This run uses the IHP SG13G2 PDK with a modified .lib file. The gates' delay, capacitance and power values were changed, so the results differ from those of the original IHP SG13G2. The other PDK files (.lef, .gds, wire RC) are unchanged.

[src/rtl/alu_pkg.sv]
// alu_pkg: definitions shared by the ALU command queue and its circular buffer.
// Holds the opcode encoding and the packed queue entry type. Operand fields
// are sized to ALU_MAX_W so one entry type serves every Width up to that
// limit; the top level zero-extends operands on write and slices them on read.
package alu_pkg;

  typedef enum logic [1:0] {
    OPC_ADD = 2'd0,
    OPC_SUB = 2'd1,
    OPC_AND = 2'd2,
    OPC_OR  = 2'd3
  } alu_opc_e;

  localparam int ALU_MAX_W = 32;

  typedef struct packed {
    alu_opc_e               opc;
    logic [ALU_MAX_W-1:0]   dinA;
    logic [ALU_MAX_W-1:0]   dinB;
  } alu_cmd_t;

endpackage

[src/rtl/alu_cmd_fifo.sv]
// alu_cmd_fifo: Depth-entry circular buffer of ALU commands.
// Ports:
//   clk_i    clock, rising edge
//   rst_ni   asynchronous active-low reset (pointers and count only)
//   push_i   write wdata_i at the tail (ignored when full)
//   pop_i    drop the head entry (ignored when empty)
//   wdata_i  entry to write
//   rdata_o  current head entry (meaningful only when not empty)
//   full_o   count equals Depth
//   empty_o  count equals zero
module alu_cmd_fifo
  import alu_pkg::*;
#(
  parameter int Depth = 4
) (
  input  logic     clk_i,
  input  logic     rst_ni,
  input  logic     push_i,
  input  logic     pop_i,
  input  alu_cmd_t wdata_i,
  output alu_cmd_t rdata_o,
  output logic     full_o,
  output logic     empty_o
);

  localparam int PtrW = $clog2(Depth);
  localparam int CntW = PtrW + 1;

  alu_cmd_t          mem [Depth];
  logic [PtrW-1:0]   wrPtr_q, wrPtr_d;
  logic [PtrW-1:0]   rdPtr_q, rdPtr_d;
  logic [CntW-1:0]   count_q, count_d;
  logic              doPush, doPop;

  assign full_o  = (count_q == CntW'(Depth));
  assign empty_o = (count_q == '0);
  assign doPush  = push_i & ~full_o;
  assign doPop   = pop_i & ~empty_o;
  assign rdata_o = mem[rdPtr_q];

  // Depth is a power of two, so pointers wrap modulo Depth simply by
  // overflowing their PtrW bits. Count only moves when exactly one of
  // push/pop happens.
  always_comb begin
    wrPtr_d = wrPtr_q;
    rdPtr_d = rdPtr_q;
    count_d = count_q;
    if (doPush) wrPtr_d = wrPtr_q + PtrW'(1);
    if (doPop)  rdPtr_d = rdPtr_q + PtrW'(1);
    case ({doPush, doPop})
      2'b10:   count_d = count_q + CntW'(1);
      2'b01:   count_d = count_q - CntW'(1);
      default: count_d = count_q;
    endcase
  end

  // Pointer and occupancy registers.
  always_ff @(posedge clk_i or negedge rst_ni) begin
    if (!rst_ni) begin
      wrPtr_q <= '0;
      rdPtr_q <= '0;
      count_q <= '0;
    end else begin
      wrPtr_q <= wrPtr_d;
      rdPtr_q <= rdPtr_d;
      count_q <= count_d;
    end
  end

  // Storage is deliberately not reset; a reset empties the queue through
  // the count, which makes stale contents unreachable.
  always_ff @(posedge clk_i) begin
    if (doPush) mem[wrPtr_q] <= wdata_i;
  end

endmodule

[src/rtl/alu_cmd_queue.sv]
// alu_cmd_queue: command queue in front of a registered ALU.
// Commands are buffered in alu_cmd_fifo and issued in order whenever the
// consumer is ready; results return one cycle after issue and are tagged with
// a 4-bit issue sequence number.
// Ports:
//   Clk_i, Reset_n_i          clock and asynchronous active-low reset
//   Valid_i/Accept_o          command handshake (Accept_o = not full)
//   Opc_i, DinA_i, DinB_i     command fields
//   Ready_i                   consumer can take a result next cycle
//   AluOpc_o, AluDinA_o/B_o   head entry driven to the ALU (zero when empty)
//   AluDout_i, AluOverFlow_i  registered ALU result and overflow flag
//   ResValid_o, ResDout_o, ResOverFlow_o, ResTag_o   result channel
module alu_cmd_queue
  import alu_pkg::*;
#(
  parameter int Width = 8,
  parameter int Depth = 4
) (
  input  logic             Clk_i,
  input  logic             Reset_n_i,
  input  logic             Valid_i,
  output logic             Accept_o,
  input  logic [1:0]       Opc_i,
  input  logic [Width-1:0] DinA_i,
  input  logic [Width-1:0] DinB_i,
  input  logic             Ready_i,
  output logic [1:0]       AluOpc_o,
  output logic [Width-1:0] AluDinA_o,
  output logic [Width-1:0] AluDinB_o,
  input  logic [Width-1:0] AluDout_i,
  input  logic             AluOverFlow_i,
  output logic             ResValid_o,
  output logic [Width-1:0] ResDout_o,
  output logic             ResOverFlow_o,
  output logic [3:0]       ResTag_o
);

  alu_cmd_t   pushCmd;
  alu_cmd_t   headCmd;
  logic       fifoFull;
  logic       fifoEmpty;
  logic       push;
  logic       issue;
  logic       resValid_q, resValid_d;
  logic [3:0] tagCnt_q, tagCnt_d;
  logic [3:0] resTag_q, resTag_d;

  assign Accept_o = ~fifoFull;
  assign push     = Valid_i & Accept_o;
  assign issue    = ~fifoEmpty & Ready_i;

  // Operands are zero-extended into the shared entry type.
  always_comb begin
    pushCmd      = '0;
    pushCmd.opc  = alu_opc_e'(Opc_i);
    pushCmd.dinA = ALU_MAX_W'(DinA_i);
    pushCmd.dinB = ALU_MAX_W'(DinB_i);
  end

  alu_cmd_fifo #(
    .Depth (Depth)
  ) u_fifo (
    .clk_i   (Clk_i),
    .rst_ni  (Reset_n_i),
    .push_i  (push),
    .pop_i   (issue),
    .wdata_i (pushCmd),
    .rdata_o (headCmd),
    .full_o  (fifoFull),
    .empty_o (fifoEmpty)
  );

  // Blank the ALU inputs when nothing is queued so stale storage never leaks.
  always_comb begin
    AluOpc_o  = '0;
    AluDinA_o = '0;
    AluDinB_o = '0;
    if (!fifoEmpty) begin
      AluOpc_o  = headCmd.opc;
      AluDinA_o = headCmd.dinA[Width-1:0];
      AluDinB_o = headCmd.dinB[Width-1:0];
    end
  end

  // The upper operand bits are always zero; fold them into a sink so they
  // are visibly consumed.
  if (Width < ALU_MAX_W) begin : gPadSink
    logic unusedPad;
    assign unusedPad = ^{headCmd.dinA[ALU_MAX_W-1:Width],
                         headCmd.dinB[ALU_MAX_W-1:Width]};
  end

  // The result strobe follows an issue by one cycle, lining up with the
  // ALU's own output register; the tag is the counter value at that issue.
  always_comb begin
    resValid_d = issue;
    tagCnt_d   = issue ? tagCnt_q + 4'd1 : tagCnt_q;
    resTag_d   = issue ? tagCnt_q : resTag_q;
  end

  // Issue/result state; reset drops any in-flight result.
  always_ff @(posedge Clk_i or negedge Reset_n_i) begin
    if (!Reset_n_i) begin
      resValid_q <= 1'b0;
      tagCnt_q   <= '0;
      resTag_q   <= '0;
    end else begin
      resValid_q <= resValid_d;
      tagCnt_q   <= tagCnt_d;
      resTag_q   <= resTag_d;
    end
  end

  assign ResValid_o    = resValid_q;
  assign ResDout_o     = resValid_q ? AluDout_i : '0;
  assign ResOverFlow_o = resValid_q & AluOverFlow_i;
  assign ResTag_o      = resTag_q;

endmodule

[config.mk]
export PLATFORM = ihp-sg13g2
export DESIGN_NAME = alu_cmd_queue
export DESIGN_NICKNAME = d
export VERILOG_FILES = /design/src/rtl/alu_pkg.sv /design/src/rtl/alu_cmd_fifo.sv /design/src/rtl/alu_cmd_queue.sv
export SDC_FILE = /design/constraint.sdc
export NUM_CORES = 1
export LEC_CHECK = 0
export BUFFER_PORTS_ARGS = -buffer_cell sg13g2_buf_2
export CAP_MARGIN = 10
export CORE_UTILIZATION = 50
export CTS_CLUSTER_SIZE = 6
export DETAILED_ROUTE_END_ITERATION = 12
export LIB_FILES = /design/modified/sg13g2_stdcell_typ_1p20V_25C.lib
export PLACE_DENSITY_LB_ADDON = 0.2
export SETUP_SLACK_MARGIN = 0.3
export SLEW_MARGIN = 10
export SYNTH_ARGS = -nofsm -noshare
export SYNTH_HDL_FRONTEND = slang
export SYNTH_SLANG_ARGS = --single-unit
[constraint.sdc]
create_clock -name Clk_i -period 1.29 [get_ports Clk_i]
set_input_delay 0.129 -clock Clk_i [delete_from_list [all_inputs] [get_ports Clk_i]]
set_output_delay 0.129 -clock Clk_i [all_outputs]
set_load 0.01 [all_outputs]
[ihp-sg13g2_excerpts/config.mk]
# From ihp-sg13g2/config.mk (excerpt)
# The design's config.mk overrides what is set with ?=.
export DONT_USE_CELLS += \
sg13g2_lgcp_1 \
sg13g2_sighold \
sg13g2_slgcp_1 \
sg13g2_dfrbp_2
export IO_PLACER_V ?= Metal2
export IO_PLACER_H ?= Metal3
export MIN_ROUTING_LAYER    ?= Metal2
export MAX_ROUTING_LAYER    ?= Metal5
[ihp-sg13g2_excerpts/tech.lef]
# From ihp-sg13g2/lef/sg13g2_tech.lef (excerpt)
LAYER Metal1
  TYPE ROUTING ;
  DIRECTION HORIZONTAL ;
  PITCH 0.42 ;
  WIDTH 0.16 ;
END Metal1
LAYER Metal2
  TYPE ROUTING ;
  DIRECTION VERTICAL ;
  PITCH 0.48 ;
  WIDTH 0.20 ;
END Metal2
LAYER Metal3
  TYPE ROUTING ;
  DIRECTION HORIZONTAL ;
  PITCH 0.42 ;
  WIDTH 0.20 ;
END Metal3
LAYER Metal4
  TYPE ROUTING ;
  DIRECTION VERTICAL ;
  PITCH 0.48 ;
  WIDTH 0.20 ;
END Metal4
LAYER Metal5
  TYPE ROUTING ;
  DIRECTION HORIZONTAL ;
  PITCH 0.42 ;
  WIDTH 0.20 ;
END Metal5
# From ihp-sg13g2/lef/sg13g2_stdcell.lef (excerpt)
SITE CoreSite
  CLASS CORE ;
  SIZE 0.48 BY 3.78 ;
END CoreSite
[ihp-sg13g2_excerpts/setRC.tcl]
# From ihp-sg13g2/setRC.tcl (excerpt)
# kohm/um and pF/um, for estimates until the routed wires are extracted.
set_layer_rc -layer Metal2 -resistance 2.53519E-03 -capacitance 1.69121E-04
set_layer_rc -layer Metal3 -resistance 1.54329E-03 -capacitance 1.82832E-04
set_layer_rc -layer Metal4 -resistance 6.31424E-04 -capacitance 1.66454E-04
set_layer_rc -layer Metal5 -resistance 6.84051E-04 -capacitance 8.57431E-05
set_wire_rc -signal -resistance 2.07259E-03 -capacitance 1.73072E-04
set_wire_rc -clock -resistance 2.48603E-03 -capacitance 1.44812E-04
[ihp-sg13g2_excerpts/modified/cells.lib]
/* modified .lib (not the original values) */
/* An excerpt, not the whole library; the values are the modified ones that the flow read. Cells:
   for some kinds of gate, the type with the most instances after synthesis of run 1. Some cells of
   the worst setup path after synthesis of run 1 are included. Some of that path's arcs have their
   delay table, with only the index points near the path's slews and loads. Where several tables fit
   an arc's edges, the slowest sets its delay; tables that set no delay on this path are left out.
   Further tables are examples, with their first few index points only. Everything else is left out.
   */
/* /design/modified/sg13g2_stdcell_typ_1p20V_25C.lib (modified) */
library (sg13g2_stdcell_typ_1p20V_25C) {
  delay_model : table_lookup;
  capacitive_load_unit (1,pf);
  leakage_power_unit : "1pW";
  time_unit : "1ns";
  voltage_unit : "1V";
  nom_voltage : 1.2;
  power_lut_template (POWER_7x7ds1) {
    variable_1 : input_transition_time;
    variable_2 : total_output_net_capacitance;
  }
  lu_table_template (TIMING_DELAY_7x7ds1) {
    variable_1 : input_net_transition;
    variable_2 : total_output_net_capacitance;
  }
  power_lut_template (passive_POWER_7x1ds1) {
    variable_1 : input_transition_time;
  }
  cell (sg13g2_a21oi_1) {
    area : 9.072;
    cell_leakage_power : 99.595;
    pin (Y) {
      direction : "output";
      function : "!((A1*A2)+B1)";
      timing () {
        related_pin : "A2";
        timing_sense : negative_unate;
        timing_type : combinational;
        cell_rise (TIMING_DELAY_7x7ds1) {
          index_1 ("0.0186, 0.0966");
          index_2 ("0.001, 0.0234");
          values ( \
            "0.0681324, 0.231199", \
            "0.103074, 0.27235" \
          );
        }
      }
    }
    pin (A1) {
      direction : "input";
      capacitance : 0.00331531;
    }
    pin (A2) {
      direction : "input";
      capacitance : 0.00335444;
    }
    pin (B1) {
      direction : "input";
      capacitance : 0.00316612;
    }
  }
  cell (sg13g2_and2_1) {
    area : 9.072;
    cell_leakage_power : 199.535;
    pin (X) {
      direction : "output";
      function : "(A*B)";
      timing () {
        related_pin : "A";
        timing_sense : positive_unate;
        timing_type : combinational;
        cell_rise (TIMING_DELAY_7x7ds1) {
          index_1 ("0.0186, 0.0966, 0.174");
          index_2 ("0.001, 0.0234");
          values ( \
            "0.0921535, 0.187764", \
            "0.136897, 0.233861", \
            "0.166259, 0.264371" \
          );
        }
      }
    }
    pin (A) {
      direction : "input";
      capacitance : 0.00244086;
    }
    pin (B) {
      direction : "input";
      capacitance : 0.00243468;
    }
  }
  cell (sg13g2_buf_8) {
    area : 23.5872;
    cell_leakage_power : 574.933;
    pin (X) {
      direction : "output";
      function : "A";
      timing () {
        related_pin : "A";
        timing_sense : positive_unate;
        timing_type : combinational;
        cell_rise (TIMING_DELAY_7x7ds1) {
          index_1 ("0.0186, 0.0966, 0.174");
          index_2 ("0.001, 0.1872, 0.312");
          values ( \
            "0.0648097, 0.149305, 0.20019", \
            "0.108667, 0.194526, 0.245239", \
            "0.1372, 0.225337, 0.275941" \
          );
        }
      }
    }
    pin (A) {
      direction : "input";
      capacitance : 0.00676697;
    }
  }
  cell (sg13g2_dfrbpq_1) {
    area : 48.9888;
    cell_leakage_power : 607.514;
    pin (Q) {
      direction : "output";
      function : "IQ";
      timing () {
        related_pin : "CLK";
        timing_sense : non_unate;
        timing_type : rising_edge;
        cell_rise (TIMING_DELAY_7x7ds1) {
          index_1 ("0.0186, 0.0966");
          index_2 ("0.001, 0.0234, 0.039");
          values ( \
            "0.159438, 0.225987, 0.270169", \
            "0.197761, 0.264896, 0.309197" \
          );
        }
      }
    }
    pin (CLK) {
      direction : "input";
      capacitance : 0.00221574;
      internal_power () {
        rise_power (passive_POWER_7x1ds1) {
          index_1 ("0.0186, 0.0966, 0.174");
          values ( \
            "0.0119305, 0.0115133, 0.0115419" \
          );
        }
      }
    }
    pin (D) {
      direction : "input";
      capacitance : 0.0011357;
    }
    pin (RESET_B) {
      direction : "input";
      capacitance : 0.00406933;
    }
    ff (IQ,IQN) {
      clear : "RESET_B'";
      clocked_on : "CLK";
      next_state : "D";
    }
  }
  cell (sg13g2_inv_1) {
    area : 5.4432;
    cell_leakage_power : 47.2524;
    pin (Y) {
      direction : "output";
      function : "!(A)";
      timing () {
        related_pin : "A";
        timing_sense : negative_unate;
        timing_type : combinational;
        cell_rise (TIMING_DELAY_7x7ds1) {
          index_1 ("0.0186, 0.0966");
          index_2 ("0.001, 0.0234");
          values ( \
            "0.0298188, 0.123101", \
            "0.0577584, 0.1847" \
          );
        }
      }
    }
    pin (A) {
      direction : "input";
      capacitance : 0.00272408;
    }
  }
  cell (sg13g2_mux2_1) {
    area : 18.144;
    cell_leakage_power : 256.193;
    pin (X) {
      direction : "output";
      function : "(!S*A0)+(S*A1)";
      timing () {
        related_pin : "S";
        timing_sense : negative_unate;
        timing_type : combinational;
        when : "(A0 * !A1)";
        cell_fall (TIMING_DELAY_7x7ds1) {
          index_1 ("0.0186, 0.0966, 0.174");
          index_2 ("0.001, 0.0234");
          values ( \
            "0.255037, 0.376619", \
            "0.316465, 0.437914", \
            "0.355609, 0.476842" \
          );
        }
      }
      internal_power () {
        related_pin : "S";
        rise_power (POWER_7x7ds1) {
          index_1 ("0.0186, 0.0966, 0.174");
          index_2 ("0.001, 0.0234");
          values ( \
            "0.00980291, 0.010214", \
            "0.00970426, 0.0100945", \
            "0.00967057, 0.00998431" \
          );
        }
      }
    }
    pin (A0) {
      direction : "input";
      capacitance : 0.00269713;
    }
    pin (A1) {
      direction : "input";
      capacitance : 0.00279807;
    }
    pin (S) {
      direction : "input";
      capacitance : 0.0048988;
    }
  }
  cell (sg13g2_nand2_1) {
    area : 7.2576;
    cell_leakage_power : 95.0574;
    pin (Y) {
      direction : "output";
      function : "!(A*B)";
      timing () {
        related_pin : "A";
        timing_sense : negative_unate;
        timing_type : combinational;
        cell_rise (TIMING_DELAY_7x7ds1) {
          index_1 ("0.0186, 0.0966");
          index_2 ("0.001, 0.0234");
          values ( \
            "0.0263529, 0.100758", \
            "0.0506985, 0.150235" \
          );
        }
      }
    }
    pin (A) {
      direction : "input";
      capacitance : 0.0034054;
    }
    pin (B) {
      direction : "input";
      capacitance : 0.00351418;
    }
  }
  cell (sg13g2_nor2_2) {
    area : 10.8864;
    pin (Y) {
      direction : "output";
      function : "!(A+B)";
      timing () {
        related_pin : "A";
        timing_sense : negative_unate;
        timing_type : combinational;
        cell_fall (TIMING_DELAY_7x7ds1) {
          index_1 ("0.0186, 0.0966, 0.174");
          index_2 ("0.001, 0.0234, 0.039");
          values ( \
            "0.0331027, 0.0711437, 0.0957471", \
            "0.0684459, 0.128752, 0.159166", \
            "0.0883245, 0.167703, 0.205916" \
          );
        }
      }
    }
    pin (A) {
      direction : "input";
      capacitance : 0.00545512;
    }
    pin (B) {
      direction : "input";
      capacitance : 0.00526806;
    }
  }
  cell (sg13g2_nor2b_1) {
    area : 9.072;
    cell_leakage_power : 170.638;
    pin (Y) {
      direction : "output";
      function : "!(A+!B_N)";
      timing () {
        related_pin : "B_N";
        timing_sense : positive_unate;
        timing_type : combinational;
        cell_rise (TIMING_DELAY_7x7ds1) {
          index_1 ("0.0966, 0.174");
          index_2 ("0.001, 0.0234");
          values ( \
            "0.147601, 0.331779", \
            "0.177785, 0.362216" \
          );
        }
      }
      internal_power () {
        related_pin : "B_N";
        rise_power (POWER_7x7ds1) {
          index_1 ("0.0186, 0.0966, 0.174");
          index_2 ("0.001, 0.0234, 0.039");
          values ( \
            "0.00523901, 0.00543984, 0.0054255", \
            "0.00511938, 0.00537644, 0.00548893", \
            "0.00507934, 0.00531545, 0.00532364" \
          );
        }
      }
    }
    pin (A) {
      direction : "input";
      capacitance : 0.00274807;
    }
    pin (B_N) {
      direction : "input";
      capacitance : 0.00212997;
    }
  }
  cell (sg13g2_o21ai_1) {
    area : 9.072;
    cell_leakage_power : 120.308;
    pin (Y) {
      direction : "output";
      function : "!((A1+A2)*B1)";
      timing () {
        related_pin : "A1";
        timing_sense : negative_unate;
        timing_type : combinational;
        cell_rise (TIMING_DELAY_7x7ds1) {
          index_1 ("0.0186, 0.0966, 0.174");
          index_2 ("0.001, 0.0234, 0.039");
          values ( \
            "0.0855571, 0.286243, 0.42366", \
            "0.122046, 0.327721, 0.4655", \
            "0.145772, 0.363219, 0.501503" \
          );
        }
      }
    }
    pin (A1) {
      direction : "input";
      capacitance : 0.00370871;
    }
    pin (A2) {
      direction : "input";
      capacitance : 0.00367466;
    }
    pin (B1) {
      direction : "input";
      capacitance : 0.00353059;
    }
  }
  cell (sg13g2_tiehi) {
    area : 7.2576;
    cell_leakage_power : 70.8406;
    pin (L_HI) {
      direction : "output";
      function : "1";
    }
  }
  cell (sg13g2_xnor2_1) {
    area : 14.5152;
    cell_leakage_power : 169.447;
    pin (Y) {
      direction : "output";
      function : "!(A^B)";
      timing () {
        related_pin : "A";
        timing_sense : non_unate;
        timing_type : combinational;
        cell_rise (TIMING_DELAY_7x7ds1) {
          index_1 ("0.0186, 0.0966");
          index_2 ("0.001, 0.0234, 0.039");
          values ( \
            "0.0930173, 0.31877, 0.472553", \
            "0.140114, 0.373777, 0.528183" \
          );
        }
      }
    }
    pin (A) {
      direction : "input";
      capacitance : 0.00584666;
    }
    pin (B) {
      direction : "input";
      capacitance : 0.00529184;
    }
  }
}
The following results are with the modified .lib, not the original.
Yosys cells after proc, flatten, opt, wreduce, memory -nomap -nowiden
Memories as Yosys holds them, arrays and structs flattened. Cells that the tools add are included.

Bits in registers: 16. Memory bits (writable): 72. Bits of input ports: 31. Output and inout bits: 33. Logic and storage cells: 31. Memories: 1.

Memory list: u_fifo.mem (depth 4, bits a word 18, rd ports 1, clocked after Yosys merged registers in 0, wr ports 1, line alu_cmd_fifo.sv:29) `alu_cmd_t mem [Depth];`.

$add $sub $neg: 5. Equality and inequality tests: 3. Muxes and demuxes: 7. Bitwise gates (word level): 7. Reductions and logical operators: 2.

Operators with widths (number): 2-to-1 mux 8 bit (3); one-hot mux 3 bit (2 select lines) (1); bitwise AND 1 bit (5); adder 2 x 1 -> 2 bit, second input constant (2); adder 4 x 1 -> 4 bit, second input constant (1); adder 3 x 1 -> 3 bit, second input constant (1); equality test 3 bit, second input constant (1); zero test 3 bit (1); subtractor 3 x 1 -> 3 bit, second input constant (1); equality test 2 x 1 -> 1 bit, second input constant (1); equality test 2 bit, second input constant (1); 2-to-1 mux 1 bit (2); 2-to-1 mux 2 bit (1); inverter 1 bit (2); nonzero test 2 bit (1).

Depth between registers and ports, before layout
Gate-level depths: netlist of run 1.

Depth in word-level cells: 6. Gate-level depth with buffers: 7. Mapped depth without buffers: 5.

Modules after synthesis
Synthesis of run 1 repeated with hierarchy kept, for this count alone.

Cells, all modules: 751. Area total of the unflattened synthesis: 23238.8 um^2.

By module, submodules not included: alu_cmd_fifo (instances 1, cells each 695, area each 22291.7 um^2, sequential area each 13276.0 um^2); alu_cmd_queue (instances 1, cells each 56, area each 947.1 um^2, sequential area each 440.9 um^2).

Least setup slack after synthesis of run 1
No wires, ideal clock.

Path kind: reg2reg. Start: register u_fifo.count_q[0]. End: memory u_fifo.mem[1][0] in the netlist's numbering. Library setup time: 0.133 ns. Arrival time: 1.197 ns. Required time: 1.157 ns. Slack: -0.040 ns. Cell stages (with the launch flop): 8. Buffers on the path: 3. Clock period less this slack: 1.330 ns. Cell sequence: dfrbpq_1 buf_8 nor2_2 a21oi_1 nor2b_1 buf_4 buf_8 mux2_1.

Cells in the longest elaborated chain, start to end: 6.

RTL lines: start: declaration (line alu_cmd_fifo.sv:32) `logic [CntW-1:0] count_q, count_d;`; start signal: assignment (line alu_cmd_fifo.sv:66) `count_q <= count_d;`; equality test 3 bit * (line alu_cmd_fifo.sv:35) `assign full_o = (count_q == CntW'(Depth));`; inverter 1 bit * (line alu_cmd_fifo.sv:37, alu_cmd_queue.sv:48); bitwise AND 1 bit (line alu_cmd_queue.sv:49) `assign push = Valid_i & Accept_o;`; bitwise AND 1 bit * (line alu_cmd_fifo.sv:37) `assign doPush = push_i & ~full_o;`; 2-to-1 mux 1 bit * (line alu_cmd_fifo.sv:73) `if (doPush) mem[wrPtr_q] <= wdata_i;`; 2-to-1 mux 1 bit (not written as such) * (line alu_cmd_fifo.sv:73); end: declaration (line alu_cmd_fifo.sv:29).

Every way passes the cells marked *; elsewhere a longest branch is shown, timed or not.

Final worst setup path of run 1
Start: register u_fifo.rdPtr_q[0]. End: output AluOpc_o[0].

Cells in the longest elaborated chain, start to end: 2.

RTL lines: start: declaration (line alu_cmd_fifo.sv:31) `logic [PtrW-1:0] rdPtr_q, rdPtr_d;`; start signal: assignment (line alu_cmd_fifo.sv:65) `rdPtr_q <= rdPtr_d;`; memory (4 x 18 bit); 2-to-1 mux 2 bit (line alu_cmd_queue.sv:78) `if (!fifoEmpty) begin`; end: declaration (line alu_cmd_queue.sv:27) `output logic [1:0] AluOpc_o,`.

Every way passes these cells.

Use of the excerpt's cells after synthesis of run 1
Cells by type: dfrbpq_1 (number 88, total area 4311.0 um^2); mux2_1 (number 75, total area 1360.8 um^2); nor2b_1 (number 21, total area 190.5 um^2); and2_1 (number 10, total area 90.7 um^2); xnor2_1 (number 8, total area 116.1 um^2); buf_8 (number 6, total area 141.5 um^2); nand2_1 (number 5, total area 36.3 um^2); a21oi_1 (number 3, total area 27.2 um^2); inv_1 (number 3, total area 16.3 um^2); o21ai_1 (number 2, total area 18.1 um^2); nor2_2 (number 1, total area 10.9 um^2); tiehi (number 1, total area 7.3 um^2); types not in the excerpt (15) (number 46, total area 1001.5 um^2); all cells (number 269, total area 7328.3 um^2).

Cell delays on the worst setup path before layout of run 1
No wires, ideal clock.

Path kind: reg2reg. Launch clock arrival: 0.0000 ns.

Arcs: dfrbpq_1 (timing arc CLK -> Q, transitions rise -> rise, input slew 0.0000 ns, fanout 1, load capacitance 0.0069 pF, cell delay 0.1677 ns); buf_8 (timing arc A -> X, transitions rise -> rise, input slew 0.0405 ns, fanout 8, load capacitance 0.0321 pF, cell delay 0.0913 ns); nor2_2 (timing arc A -> Y, transitions rise -> fall, input slew 0.0352 ns, fanout 2, load capacitance 0.0098 pF, cell delay 0.0574 ns); a21oi_1 (timing arc A2 -> Y, transitions fall -> rise, input slew 0.0409 ns, fanout 3, load capacitance 0.0101 pF, cell delay 0.1448 ns); nor2b_1 (timing arc B_N -> Y, transitions rise -> rise, input slew 0.1389 ns, fanout 1, load capacitance 0.0030 pF, cell delay 0.1809 ns); buf_4 (timing arc A -> X, transitions rise -> rise, input slew 0.0727 ns, fanout 9, load capacitance 0.0464 pF, cell delay 0.1593 ns); buf_8 (timing arc A -> X, transitions rise -> rise, input slew 0.0738 ns, fanout 10, load capacitance 0.0494 pF, cell delay 0.1181 ns); mux2_1 (timing arc S -> X, transitions rise -> fall, input slew 0.0463 ns, fanout 1, load capacitance 0.0011 pF, cell delay 0.2777 ns).

Arrival time: 1.1972 ns. Required time: 1.1570 ns. Slack: -0.0403 ns.

The following results are with the modified .lib, not the original.
==> impl_metrics.csv, run 1 <==
group,metric,value,unit
outcome,status,"finished with violations",
outcome,failed_checks,"fanout limit, setup timing",
yosys,synth_area_leaders,"dfrbpq_1 (59%), mux2_1 (19%), mux4_1 (9.4%)",
yosys,yosysTopAreaCell,"dfrbpq_1",
clocking,cts_tree,"built",
timing,setup_violations,94,
worst_setup_path,critPathLaunchType,"flip-flop",
global_routing,globalRouteTotalUtil,0.0730,
global_routing,first_global_vias,2873,
drt,initialDrtViolationCount,120,
timing,drv_fanout,1,
clocking,htreeDepth,4,
global_routing,antenna_found_initial,0,
drt,finalWirelength,12800,um
clocking,cts_sinks,88,
clocking,cts_buffers,17,
yosys,yosys.area_share.xor_xnor,0.0198,
global_routing,grt_start_max_net_pins,17,
power_and_ir_drop,switchingPower,0.00258,W
worst_setup_path,required,1.16,ns
timing,period_share,1.20,
clocking,root_buffer,"buf_4",
power_and_ir_drop,combPwrFrac,0.381,
yosys,synth-compound-area-share,0.00915,
timing,fmax,0.646,GHz
clocking,clock_latency,0.37,ns
final_layout,nNetsFinal,520,
power_and_ir_drop,p_int,0.0113,W
timing,postLayoutSetupSlackWorst,-0.257,ns
final_layout,n_antenna_cell,0,
worst_setup_path,crit_type,"reg -> out",
yosys,synth_top_area_share,0.588,
worst_setup_path,cp.arrival,1.42,ns
floorplan,die_h,156,um
floorplan,fp-row-count,31,
clocking,clk_pin_slew_worst_paths,0.04,ns
power_and_ir_drop,clkPwrFrac,0.148,
floorplan,start_util,0.519,
power_and_ir_drop,power_density,1390,nW/um^2
final_layout,drive_above_1_share,0.341,
yosys,synth_simple_gate_area_frac,0.0639,
power_and_ir_drop,switching_share,0.186,
yosys,synth_cell_types,27,
timing,hold_viol,0,
placement,gp_congestion,0.468,
power_and_ir_drop,peakVddDrop,14300,uV
timing,holdWs,0.0696,ns
timing,fin_crit,1.55,ns
global_routing,grt_pass1_wl,19600,um
yosys,syn_inst,269,
floorplan,fp.dieW,156,um
drt,antenna_left,0,
final_layout,fillCellCount,580,
worst_setup_path,endpoint_kind,"primary output",
yosys,seq_area_frac_synth,0.588,
drt,post_drt_wl_per_cell,25.9,um
drt,via_count,2651,
timing,worstMarginPinSlew,0.273,ns
power_and_ir_drop,leakage,402,nW
floorplan,coreArea,14100,um^2
yosys,synth_mux_area_frac,0.279,
drt,drc_errors,0,
yosys,yosysWarnings,1,
yosys,yosys_most_used_dff,"dfrbpq_1",
worst_setup_path,critPathMaxFanout,5,
yosys,syn_avg_cell_area,27.2,um^2
placement,dp.final_hpwl,9000,um
yosys,synth-seq-cells,88,
worst_hold_path,hp-class,"in -> reg",
placement,portBuffers,63,
drt,vias_per_cell,5.36,
clocking,cts_max_path_buffers,2,
job,drv_cap,0,
power_and_ir_drop,power,0.0139,W
timing,drv_slew,0,
drt,first_pass_iters,4,
timing,maxSlewHeadroom,0.891,
timing,grt_setup_unrepaired,"yes",
floorplan,num_tap_cells,0,
yosys,syn_area,7330,um^2
timing,worst_clock_skew,0.00562,ns
power_and_ir_drop,sequentialPowerShare,0.471,
global_routing,gr-total-overflow,0,
floorplan,die_area,24400,um^2
floorplan,ioPinCount,64,
final_layout,area_growth,36.0,%
yosys,synth_comb_area_leader,"multiplexers",
==> per-stage QoR <==
stage | setup TNS [ns] | utilization | std cells | worst slack, ns | instance area [um^2]
finish | -9.06 | 0.706 | 495 | -0.257 | 9960
floorplan | 0 | - | 340 | 0.0596 | 8070
global route | -15.17 | 0.706 | 495 | -0.328 | 9960
detailed placement | -2.68 | 0.606 | 430 | -0.0873 | 8550
global placement | -0.821 | 0.606 | 430 | -0.0539 | 8550
CTS | -6.37 | 0.692 | 489 | -0.263 | 9760
==> routing by layer <==
layer | vias up | global-route usage | wire, um
Metal1 | 1429 | - | -
Metal2 | 1186 | 0.181 | 7030
Metal3 | 36 | 0.117 | 5610
Metal4 | 0 | 0.000564 | 157
Metal5 | - | 0 | 0
==> worst max-delay path, stage by stage (launching register included) <==
cell and delay [ns]:
dfrbpq_2 0.26, buf_8 0.14, mux4_1 0.40, nor2b_2 0.15, buf_2 0.11
==> cell usage after synthesis, drive strengths merged (3+ instances only) <==
cell,n
mux2,75
nor2b,21
and2,10
mux4,18
buf,17
nand2,8
inv,4
xnor2,8
a21oi,3
dfrbpq,88
nor3,3
==> final cells by class <==
class / instances / area [um^2] / share of cell area
Inverter: 4 / 27.2 / 0.00273
Multi-Input combinational cell: 159 / 2800 / 0.281
Clock buffer: 25 / 464 / 0.0466
Sequential cell: 88 / 4320 / 0.434
Timing Repair Buffer: 147 / 1830 / 0.184
Tie cell: 72 / 523 / 0.0524
==> final timing paths <==
check | cells past startpoint | endpoint | slack (ns) | start
worst max-delay path | 4 | AluOpc_o[0] | -0.26 | u_fifo.rdPtr_q[0]
worst min-delay path | 2 | u_fifo.mem[1][6] | 0.07 | DinB_i[6]
worst max register to register | 13 | u_fifo.wrPtr_q[1] | -0.19 | u_fifo.count_q[1]
worst min register to register | 2 | ResTag_o[0] | 0.34 | ResTag_o[0]
max in group asynchronous | 3 | u_fifo.wrPtr_q[1] | 0.57 | Reset_n_i
min in group asynchronous | 2 | ResValid_o | 0.43 | Reset_n_i
==> state kept, by name (all words and copies together) (netlist names) <==
name / count
ResTag_o: 4
ResValid_o: 1
tagCnt_q: 4
u_fifo.count_q: 3
u_fifo.mem: 72
u_fifo.rdPtr_q: 2
u_fifo.wrPtr_q: 2
==> cell families (layout without fill, tap and decap cells) <==
family	after synthesis	after routing
xor+xnor	10	10
other cells	1	72
buf+inv	21	176
flops	88	88
simple gates	49	49
compound gates	7	7
mux	93	93
==> cell usage in the layout, fill, tap and decap left out, types with 8 or more instances in the layout <==
cell	synthesis	layout
mux4_1	18	18
nor2b_2	0	11
tiehi	1	72
buf_1	4	33
dfrbpq_1	88	82
mux2_1	75	75
buf_8	6	51
and2_1	10	9
buf_2	3	84
nor2b_1	21	10
xnor2_1	8	8
==> timing repair <==
item / CTS / global route
hold buffers: 1 / 0
resized for setup: 76 / 23
pin swaps: 8 / 6
endpoints found under the hold margin: 5 / 0
setup buffers: 33 / 6
endpoints found under the setup margin: 108 / 114
==> power groups by stage <==
stage                     clock network (W)  registers [W]  logic, W
after floorplan                           0        0.00638   0.00347
after global placement                    0        0.00653   0.00418
after detailed placement                  0        0.00656   0.00421
after CTS                           0.00208        0.00655   0.00509
after global routing                0.00219        0.00666   0.00566
final                               0.00205        0.00655   0.00530
Note: power is estimated with default switching activity, not from simulation.
==> run 2, diff against run 1 <==
CAP_MARGIN = unset   (was 10)
RECOVER_POWER = 100   (was unset)
The following results are with the modified .lib, not the original.
==> run 2 against run 1 <==
  * The flow still finishes with violations (fanout limit, setup timing)
  * Setup slack about the same
  * Critical endpoint is now u_fifo.wrPtr_q[1]
  * Non-clock buffer count unchanged
  * Final cell count unchanged
  * Die area unchanged
  * Worst hold slack improved by 0.0023 ns
  * Largest power group unchanged
  * Critical path depth increased by 9
  * Combinational power decreased by 2%
==> impl_metrics.csv, run 2 (same netlist as run 1, synthesis figures left out) <==
group,metric,value,unit
outcome,status,"finished with violations",
outcome,failed_checks,"fanout limit, setup timing",
floorplan,fp.dieW,156,um
floorplan,ioPinCount,64,
power_and_ir_drop,leakage,402,nW
final_layout,nNetsFinal,520,
global_routing,grt_start_max_net_pins,17,
global_routing,globalRouteTotalUtil,0.0730,
power_and_ir_drop,power_density,1390,nW/um^2
placement,postPlaceCellArea,8550,um^2
final_layout,area_growth,35.0,%
placement,portBuffers,63,
timing,postLayoutSetupSlackWorst,-0.257,ns
timing,drv_slew,0,
drt,antenna_left,0,
final_layout,largest_register_ffs,72,
worst_setup_path,cp.arrival,1.77,ns
power_and_ir_drop,clkPwrFrac,0.149,
floorplan,fp-row-count,31,
placement,gp_congestion,0.468,
clocking,cts_sinks,88,
floorplan,num_tap_cells,0,
final_layout,final_common_cell,"dfrbpq_1",
timing,worst_clock_skew,0.00527,ns
drt,via_count,2655,
power_and_ir_drop,switchingPower,0.00256,W
power_and_ir_drop,peakVddDrop,14100,uV
worst_setup_path,rrSetupSlack,-0.26,ns
worst_setup_path,cp_slowest_stage_delay,0.19,ns
job,drv_cap,0,
final_layout,n_antenna_cell,0,
clocking,cts_max_path_buffers,2,
timing,maxSlewHeadroom,0.895,
floorplan,start_util,0.519,
floorplan,die_h,156,um
worst_setup_path,critPathMaxFanout,3,
worst_setup_path,worstPathCellList,"buf_2 > nor2_1 > buf_2 > a21oi_2 > buf_1 > buf_1 > buf_1 > buf_1 > buf_1 > buf_1 > buf_1 > buf_2 > xor2_1",
drt,finalWirelength,12800,um
drt,post_drt_wl_per_cell,25.8,um
global_routing,first_global_vias,2873,
global_routing,antenna_found_initial,0,
floorplan,coreArea,14100,um^2
placement,dp_slack,-0.0873,ns
clocking,clk_pin_slew_worst_paths,0.04,ns
final_layout,finish.utilization,0.701,
worst_setup_path,required,1.52,ns
placement,dp.final_hpwl,9000,um
floorplan,die_area,24400,um^2
global_routing,gr-total-overflow,0,
drt,vias_per_cell,5.36,
power_and_ir_drop,switching_share,0.186,
timing,period_share,1.20,
final_layout,top_register,"u_fifo.mem",
timing,hold_viol,0,
timing,worstMarginPinSlew,0.264,ns
power_and_ir_drop,p_int,0.0112,W
global_routing,grt_pass1_wl,19600,um
power_and_ir_drop,combPwrFrac,0.378,
power_and_ir_drop,sequentialPowerShare,0.474,
timing,grt_setup_unrepaired,"yes",
timing,fin_crit,1.55,ns
clocking,root_buffer,"buf_4",
worst_setup_path,crit_type,"reg -> reg",
worst_setup_path,cp_slowest_cell,"dfrbpq_2",
worst_hold_path,hp-class,"in -> reg",
timing,setup_violations,102,
timing,drv_fanout,1,
worst_setup_path,critical_path.most_common_cell,"buf_1",
worst_setup_path,critPathLaunchType,"flip-flop",
clocking,cts_buffers,17,
drt,drc_errors,0,
drt,initialDrtViolationCount,109,
final_layout,drive_above_1_share,0.301,
final_layout,final_cell_mix,"dfrbpq_1 (83), mux2_1 (75), buf_2 (72), tiehi (72), buf_8 (49)",
final_layout,design_area,9890,um^2
clocking,htreeDepth,4,
timing,fmax,0.647,GHz
worst_setup_path,endpoint_kind,"flip-flop",
drt,first_pass_iters,4,
clocking,cts_tree,"built",
clocking,clock_latency,0.36,ns
run 2: path summary, 6_finish.rpt:
kind                              startpoint                end  depth (start not counted)
max                        u_fifo.count_q[1]  u_fifo.wrPtr_q[1]                         13
min                                DinB_i[6]   u_fifo.mem[1][6]                          2
max reg2reg                u_fifo.count_q[1]  u_fifo.wrPtr_q[1]                         13
min reg2reg                      ResTag_o[0]        ResTag_o[0]                          2
max in group asynchronous          Reset_n_i  u_fifo.wrPtr_q[1]                          3
min in group asynchronous          Reset_n_i        ResTag_o[3]                          2
run 2: worst max-delay path: cells and delay by family, from the launching register on:
family,cells,cell delay (ns)
buf+inv,10,0.83
flops,1,0.19
xor+xnor,1,0.16
simple gates,1,0.14
compound gates,1,0.08
run 2: metal layers:
layer / vias to the layer above / routed length (um) / share of wire / track usage
Metal5: - / 0 / 0 / 0
Metal4: 0 / 171 / 0.013 / 0.000564
Metal3: 37 / 5610 / 0.44 / 0.117
Metal2: 1187 / 7010 / 0.55 / 0.181
Metal1: 1431 / - / - / -
run 2: repair_timing:
item | in CTS | in global routing
endpoints found under the setup margin | 108 | 114
pin swaps | 8 | 6
resized for setup | 76 | 23
hold buffers | 1 | 0
cloned | 0 | 0
endpoints found under the hold margin | 5 | 0
setup buffers | 33 | 6
run 2: cell type report:
class,count,area (um^2)
timing repair buffer,147,1780
fill,597,4220
clock buffer,25,464
multi-input combinational,159,2780
inverter,4,27.2
tie,72,523
sequential,88,4320
run 2: power groups by stage:
stage | Combinational (W) | Sequential, W | Clock (W)
3_3_place_gp | 0.00418 | 0.00653 | 0
6_report | 0.00521 | 0.00654 | 0.00205
4_1_cts | 0.00509 | 0.00655 | 0.00208
5_1_grt | 0.00557 | 0.00666 | 0.00219
2_1_floorplan | 0.00347 | 0.00638 | 0
3_5_place_dp | 0.00421 | 0.00656 | 0
run 2: metrics by stage:
step / hold WS [ns] / cells / power, W / setup TNS (ns)
6_report: 0.0719 / 495 / 0.0138 / -12.36
5_1_grt: 0.0313 / 495 / 0.0144 / -19.08
4_1_cts: 0.0636 / 489 / 0.0137 / -6.37
3_5_place_dp: 0.308 / 430 / 0.0108 / -2.68
3_3_place_gp: 0.306 / 430 / 0.0107 / -0.821
2_1_floorplan: 0.228 / 340 / 0.00984 / 0
==> run 3, diff against run 2 <==
clock period = 1.4 ns   (was 1.29 ns; I/O delays follow)
The following results are with the modified .lib, not the original.
==> run 3 against run 2 <==
  * The run still ends with fanout limit, setup timing unresolved
  * Wire length fell by 5.9%
  * Register-to-register slack improved by 0.27 ns
  * Non-clock buffer count fell by 18
  * Critical endpoint is now AluOpc_o[1]
==> impl_metrics.csv, run 3 (same netlist as run 1, synthesis figures left out) <==
group,metric,value,unit
outcome,status,"finished with violations",
outcome,failed_checks,"fanout limit, setup timing",
power_and_ir_drop,peakVddDrop,11100,uV
final_layout,finish.utilization,0.678,
drt,finalWirelength,12000,um
clocking,clock_latency,0.36,ns
global_routing,grt_pass1_wl,18500,um
worst_hold_path,hp-class,"in -> reg",
clocking,htreeDepth,4,
floorplan,fp-row-count,31,
timing,hold_viol,0,
final_layout,design_area,9580,um^2
timing,fin_setup_tns,-2.19,ns
worst_setup_path,r2r-start,"u_fifo.count_q[1]",
final_layout,final_common_cell,"dfrbpq_1",
worst_setup_path,required,1.26,ns
global_routing,globalRouteTotalUtil,0.0689,
final_layout,seq_area,4320,um^2
global_routing,antenna_found_initial,0,
timing,worst_clock_skew,0.00316,ns
final_layout,area_growth,30.7,%
drt,via_count,2542,
worst_setup_path,cp_slowest_cell,"mux4_1",
drt,first_pass_iters,4,
worst_hold_path,hold_path_depth,2,
worst_setup_path,crit_type,"reg -> out",
drt,drc_errors,0,
timing,postLayoutSetupSlackWorst,-0.176,ns
timing,holdWs,0.0867,ns
placement,postPlaceCellArea,8490,um^2
timing,period_share,1.13,
worst_setup_path,reg2reg_to,"u_fifo.mem[3][15]",
power_and_ir_drop,leakage,417,nW
final_layout,final_cell_mix,"dfrbpq_1 (84), mux2_1 (75), tiehi (72), buf_2 (69), buf_1 (45)",
global_routing,first_global_vias,2733,
worst_setup_path,cpLargestDelayFamily,"multiplexers",
global_routing,grt_start_max_net_pins,17,
worst_setup_path,worstPathCellList,"buf_16 > mux4_1 > nor2b_1 > buf_2",
floorplan,die_h,156,um
clocking,cts_max_path_buffers,2,
final_layout,multi_input_comb_area,2740,um^2
worst_setup_path,critPathLaunchType,"flip-flop",
drt,initialDrtViolationCount,93,
timing,maxSlewHeadroom,0.907,
final_layout,drive_above_1_share,0.254,
placement,dp.final_hpwl,9010,um
timing,fin_crit,1.58,ns
timing,grt_setup_unrepaired,"yes",
worst_setup_path,cp.arrival,1.44,ns
floorplan,ioPinCount,64,
final_layout,top_register,"u_fifo.mem",
clocking,clk_pin_slew_worst_paths,0.04,ns
worst_setup_path,critPathMaxFanout,5,
timing,drv_fanout,1,
floorplan,num_tap_cells,0,
drt,antenna_left,0,
drt,post_drt_wl_per_cell,25.2,um
worst_setup_path,rrSetupSlack,0.01,ns
final_layout,n_antenna_cell,0,
worst_hold_path,min_from,"DinA_i[6]",
worst_setup_path,r2r_cells,7,
global_routing,gr-total-overflow,0,
power_and_ir_drop,power_density,1280,nW/um^2
worst_hold_path,worstHoldEndpoint,"u_fifo.mem[1][14]",
floorplan,die_area,24400,um^2
timing,setup_violations,18,
worst_setup_path,endpoint_kind,"primary output",
timing,drv_slew,0,
job,drv_cap,0,
timing,worstMarginPinSlew,0.232,ns
floorplan,start_util,0.519,
timing,fmax,0.635,GHz
clocking,cts_sinks,88,
worst_setup_path,crit_buf_inv,2,
clocking,cts_buffers,17,
floorplan,fp.dieW,156,um
clocking,cts_tree,"built",
final_layout,fillCellCount,637,
clocking,root_buffer,"buf_4",
floorplan,coreArea,14100,um^2
worst_setup_path,cp_slowest_stage_delay,0.45,ns
final_layout,nNetsFinal,502,
drt,vias_per_cell,5.33,
final_layout,largest_register_ffs,72,
placement,portBuffers,63,
placement,gp_congestion,0.474,
==> run 3: changes by cell type in the layout (fill, tap and decap cells not counted), sizes merged <==
cell	previous run	this run
buf	170	153
dlygate4sd1	1	0
==> run 3: power by group <==
group	internal (W)	switching, W
logic	0.00309	0.00125
registers	0.00555	0.000484
clock network	0.00135	0.000533
==> run 3: metrics by stage <==
step,power (W),instances,setup slack (ns)
2_1_floorplan,0.00888,340,0.170
3_3_place_gp,0.00970,427,-0.000405
3_5_place_dp,0.00978,427,-0.0318
4_1_cts,0.0123,468,-0.183
5_1_grt,0.0128,477,-0.247
6_report,0.0123,477,-0.176
==> run 3: timing repair <==
item | in CTS | in global routing
pin swaps | 1 | 4
hold buffers | 1 | 0
setup buffers | 15 | 9
hold endpoints to repair | 4 | 0
gates cloned | 0 | 0
setup endpoints to repair | 101 | 102
resized for setup | 72 | 22
==> run 3: area by class of cell <==
| class | count | area share |
|---|---|---|
| clock buffer | 25 | 0.0485 |
| inverter | 4 | 0.00227 |
| multi-input combinational | 159 | 0.286 |
| sequential | 88 | 0.451 |
| tie | 72 | 0.0546 |
| timing repair buffer | 129 | 0.157 |
==> run 3: how the worst max path moves through the flow <==
| stage | startpoint | to | slack, ns | depth (start not counted) |
|---|---|---|---|---|
| final | u_fifo.rdPtr_q[0] | AluOpc_o[1] | -0.18 | 4 |
| after global routing | u_fifo.rdPtr_q[0] | AluOpc_o[1] | -0.25 | 4 |
| after floorplan | u_fifo.count_q[1] | u_fifo.mem[2][10] | 0.17 | 7 |
| after CTS | u_fifo.rdPtr_q[0] | AluOpc_o[1] | -0.18 | 4 |
| after global placement | Valid_i | u_fifo.mem[1][7] | -0.0004 | 6 |
| after detailed placement | u_fifo.wrPtr_q[0] | u_fifo.mem[1][4] | -0.03 | 5 |
==> run 3: per-layer routing <==
metal / GRT usage / wire length (um)
Metal2: 0.168 / 6380
Metal3: 0.114 / 5560
Metal4: 0 / 84
Metal5: 0 / 0
